`config.mk`:
```
export PLATFORM = ihp-sg13g2
export DESIGN_NAME = alu_cmd_sequencer
export DESIGN_NICKNAME = d
export VERILOG_FILES = /design/src/rtl/alu_cmd_sequencer.sv
export SDC_FILE = /design/constraint.sdc
export NUM_CORES = 1
export LEC_CHECK = 0
export BUFFER_PORTS_ARGS = -buffer_cell sg13g2_buf_2
export CORE_MARGIN = 20
export CORE_UTILIZATION = 55
export DETAILED_ROUTE_END_ITERATION = 10
export PLACE_DENSITY = 0.78
export SLEW_MARGIN = 25
export SYNTH_ARGS = -nofsm -noshare
export SYNTH_HDL_FRONTEND = slang
export SYNTH_SLANG_ARGS = --single-unit
```
`constraint.sdc`:
```
create_clock -name clk -period 1.6 [get_ports clk]
set_input_delay 0.32 -clock clk [delete_from_list [all_inputs] [get_ports clk]]
set_output_delay 0.32 -clock clk [all_outputs]
set_load 0.02 [all_outputs]
```
`src/rtl/alu_cmd_sequencer.sv`:
```
// alu_cmd_sequencer
//   Initiator for a combinational 4-bit ALU. Commands arrive on a valid/ready
//   stream and are queued in a small FIFO. An IDLE/EXEC/RESP FSM drives one
//   command at a time into the ALU, captures its result and flags, and returns
//   a tagged response on a valid/ready stream with backpressure. An optional
//   4-bit accumulator can replace operand A and capture results.
// Ports
//   clk, rst                         clock, synchronous active-high reset
//   cmd_valid/cmd_ready              command handshake (cmd_ready = FIFO not full)
//   cmd_op/a/b/acc_sel/acc_wr/tag    command fields
//   acc_clr                          clear accumulator (wins over an acc write)
//   alu_a/alu_b/alu_op               registered drive into the ALU
//   alu_result/alu_carr/alu_zero     ALU outputs
//   rsp_valid/rsp_ready              response handshake
//   rsp_result/carr/zero/tag         captured response fields
//   acc                              accumulator value
//   busy                             FSM not idle or FIFO non-empty
module alu_cmd_sequencer #(
  parameter int FIFO_DEPTH = 4,
  parameter int TAG_W      = 2
) (
  input  logic             clk,
  input  logic             rst,
  input  logic             cmd_valid,
  output logic             cmd_ready,
  input  logic [2:0]       cmd_op,
  input  logic [3:0]       cmd_a,
  input  logic [3:0]       cmd_b,
  input  logic             cmd_acc_sel,
  input  logic             cmd_acc_wr,
  input  logic [TAG_W-1:0] cmd_tag,
  input  logic             acc_clr,
  output logic [3:0]       alu_a,
  output logic [3:0]       alu_b,
  output logic [2:0]       alu_op,
  input  logic [3:0]       alu_result,
  input  logic             alu_carr,
  input  logic             alu_zero,
  output logic             rsp_valid,
  input  logic             rsp_ready,
  output logic [3:0]       rsp_result,
  output logic             rsp_carr,
  output logic             rsp_zero,
  output logic [TAG_W-1:0] rsp_tag,
  output logic [3:0]       acc,
  output logic             busy
);

  localparam int PW = $clog2(FIFO_DEPTH);
  localparam int CW = PW + 1;
  localparam int EW = TAG_W + 13;

  localparam logic [1:0] IDLE = 2'd0;
  localparam logic [1:0] EXEC = 2'd1;
  localparam logic [1:0] RESP = 2'd2;

  logic [EW-1:0]    mem [FIFO_DEPTH];
  logic [PW-1:0]    wr_ptr;
  logic [PW-1:0]    rd_ptr;
  logic [CW-1:0]    count;
  logic [1:0]       state;
  logic             full;
  logic             push;
  logic             pop;
  logic [2:0]       head_op;
  logic [3:0]       head_a;
  logic [3:0]       head_b;
  logic             head_sel;
  logic             head_wr;
  logic [TAG_W-1:0] head_tag;
  logic             cur_wr;
  logic [TAG_W-1:0] cur_tag;

  // Ready depends only on the registered count, so a same-cycle pop never
  // reopens a full FIFO.
  assign full      = (count == CW'(FIFO_DEPTH));
  assign cmd_ready = ~full;
  assign push      = cmd_valid & ~full;
  assign pop       = (state == IDLE) && (count != '0);

  assign {head_op, head_a, head_b, head_sel, head_wr, head_tag} = mem[rd_ptr];

  assign rsp_valid = (state == RESP);
  assign busy      = (state != IDLE) || (count != '0);

  // Storage needs no reset: an entry is only read after it has been written.
  always_ff @(posedge clk) begin
    if (push) begin
      mem[wr_ptr] <= {cmd_op, cmd_a, cmd_b, cmd_acc_sel, cmd_acc_wr, cmd_tag};
    end
  end

  always_ff @(posedge clk) begin
    if (rst) begin
      wr_ptr     <= '0;
      rd_ptr     <= '0;
      count      <= '0;
      state      <= IDLE;
      alu_a      <= '0;
      alu_b      <= '0;
      alu_op     <= '0;
      cur_wr     <= 1'b0;
      cur_tag    <= '0;
      rsp_result <= '0;
      rsp_carr   <= 1'b0;
      rsp_zero   <= 1'b0;
      rsp_tag    <= '0;
      acc        <= '0;
    end else begin
      if (push) wr_ptr <= wr_ptr + 1'b1;
      if (pop)  rd_ptr <= rd_ptr + 1'b1;
      count <= count + CW'(push) - CW'(pop);

      case (state)
        IDLE: begin
          if (pop) begin
            // acc is the registered value, i.e. before any coincident clear.
            alu_a   <= head_sel ? acc : head_a;
            alu_b   <= head_b;
            alu_op  <= head_op;
            cur_wr  <= head_wr;
            cur_tag <= head_tag;
            state   <= EXEC;
          end
        end
        EXEC: begin
          rsp_result <= alu_result;
          rsp_carr   <= alu_carr;
          rsp_zero   <= alu_zero;
          rsp_tag    <= cur_tag;
          state      <= RESP;
        end
        RESP: begin
          if (rsp_ready) state <= IDLE;
        end
        default: state <= IDLE;
      endcase

      if (acc_clr) begin
        acc <= '0;
      end else if ((state == EXEC) && cur_wr) begin
        acc <= alu_result;
      end
    end
  end

endmodule

```
==> impl_metrics.toml <==
[layout]
diodes = 0
fillCellCount = 602
layoutNonFillerInstCount = 506
areaGrowthSynthToFinish_pct = 21.1
nets = 519
drive_gt1_frac = 0.182

[run_status]
violations = "max-fanout violations"
run_status = "finished with violations"

[cts]
cts.sink_count = 97
clock_latency_ns = 0.34
postCtsSetupBuffers = 0
ctsLongestPathBuffers = 2
path_clk_slew_ns = 0.04
cts_tree = "done"
cts-hold-fix-buffers = 0
clock-root-buffer = "buf_4"
cts_htree_levels = 4
ctsResizeCount = 0
tritoncts.num_buffers = 17

[timing]
tns_ns = 0
slew_violations = 0
drv_fanout = 1
slew_headroom = 0.894
setup_viol = 0
min_period_ns = 1.36
worst_pin_slew_ns = 0.267
hold_viol_final = 0
clock_skew_ns = 0.00448
rsz0062_at_grt = "false"
max_freq_ghz = 0.733
period_share = 0.852

[die]
die_y_um = 159
rows = 30
dieArea_sq_um = 25400
ioPinCount = 52
nWellTaps = 0
die_w_um = 159
initial_core_util = 0.580
core_sq_um = 13500

[grt]
grt_pass1_vias = 3013
grt_max_degree = 17
grt.total_usage = 0.0683
grt_pass1_wl_um = 19700
grt_antenna_before_repair = 0
grt-ovfl-total = 0

[logic_synthesis]
netlist_instances = 317
synth_seq_area_share = 0.607
synth_area_leaders = "dfrbpq_1 61%, mux2_1 13%, mux4_1 7.3%, nand2_1 3.6%, mux2_2 3.6%"
synth_top_area_cell = "dfrbpq_1"
syn_area_per_cell_sq_um = 24.7
yosysTopAreaCellShare = 0.607
ys_warn_count = 1
synth_ff_type = "dfrbpq_1"
ys_ff_latch = 97
netlist-cell-type-count = 29
syn_area_sq_um = 7830

[detailed_routing]
wl_per_cell_um = 25.0
drt-total-wl_um = 12600
drt_iter0_markers = 83
routed_via_density = 5.39
remaining_drc_errors = 0
via_count = 2727
final_antenna_net_count = 0
first_pass_iters = 4

[setup_path]
crit_required_ns = 1.28
endpoint_kind = "primary output"
crit_type = "reg2out"
r2r_cells = 5
critPathArrivalTime_ns = 1.04
startpoint = "count[0]"
timing.rr.start = "count[0]"
crit_fanout = 8
startpoint_type = "register"

[placed_design]
dp_cells = 474
io_buffers = 51
hpwl_um = 9840
routabilityCongestion = 0.543

[hold_path]
worstHoldPathType = "in2reg"
holdPathStages = 3
hp-start = "alu_carr"

[power]
ir_worst_vdd_mv = 14.5
totalPowerFinal_mw = 6.87
p_leak_nw = 308
power_density_nw_per_um2 = 724

[run]
cap_violations = 0
power by group:
part	total (mW)	internal [mW]	switching (mW)
registers	4.29	4.06	0.229
clock network	1.40	0.783	0.612
logic	1.18	0.704	0.478
total	6.87	5.55	1.32
logic make-up after synthesis:
family | Yosys count | synth area share
AOI/OAI and AO/OA | 27 | 0.0329
xor gates and xnor gates | 4 | 0.00741
DFF | 97 | 0.607
buffers and inverters | 19 | 0.0250
and+or+nand+nor | 85 | 0.0910
other | 1 | 0.000927
muxes | 84 | 0.236
cell usage after synthesis, types with 4 or more instances:
master and number:
a21oi_1 23, and2_1 4, buf_1 6, buf_2 5, buf_4 5, dfrbpq_1 97
mux2_1 55, mux2_2 14, mux4_1 15, nand2_1 39, nand2b_1 4, nand3b_1 5
nor2_1 17, nor3_1 5
state kept, by name (all words and copies together) (netlist names), named ones only:
register    count
alu_b           4
acc             4
rsp_zero        1
rsp_carr        1
alu_op          3
rsp_result      4
cur_wr          1
count           3
state           2
alu_a           4
cur_tag         2
mem            60
rd_ptr          2
rsp_tag         2
wr_ptr          2
critical path, stage by stage (launching register included):
cell and delay, ns:
dfrbpq_1 0.24, nor3_1 0.24, nand2_1 0.11, buf_2 0.11
worst paths after layout:
kind                   end  slack (ns)
min               rsp_carr        0.16
min reg2reg  rsp_result[3]        0.30
max                   busy        0.24
max reg2reg      mem[0][8]        0.37
layout make-up:
cell class | count | area (sq um) | share of cell area
Inverter | 2 | 10.9 | 0.00115
Sequential cell | 97 | 4750 | 0.501
Clock inverter | 15 | 81.6 | 0.00860
Clock buffer | 17 | 392 | 0.0413
Tie cell | 97 | 704 | 0.0742
Timing Repair Buffer | 78 | 671 | 0.0707
Multi-Input combinational cell | 200 | 2880 | 0.303
cells in the final DEF (no fill, tap or decap), types with 14 or more instances in the layout:
cell      count
dfrbpq_1     97
tiehi        97
mux2_1       55
buf_2        54
nand2_1      39
a21oi_1      23
buf_1        23
inv_1        17
nor2_1       17
buf_8        16
mux4_1       15
mux2_2       14
metal layers:
layer / vias up / GRT usage / wire [um]
Metal1: 1479 / - / -
Metal4: 0 / 0 / 27
Metal3: 13 / 0.111 / 5560
Metal5: - / 0 / 0
Metal2: 1235 / 0.168 / 7050
metrics by stage:
stage                     setup slack [ns]  instance area (sq um)   util  hold WS, ns
final                                0.236                   9490  0.703        0.158
after CTS                            0.219                   9490  0.703        0.146
after global placement               0.300                   9020  0.668        0.282
after floorplan                      0.447                   8530      -        0.273
after global routing                 0.139                   9490  0.703        0.141
after detailed placement             0.292                   9020  0.668        0.288
Note: power is estimated with default switching activity, not from simulation.
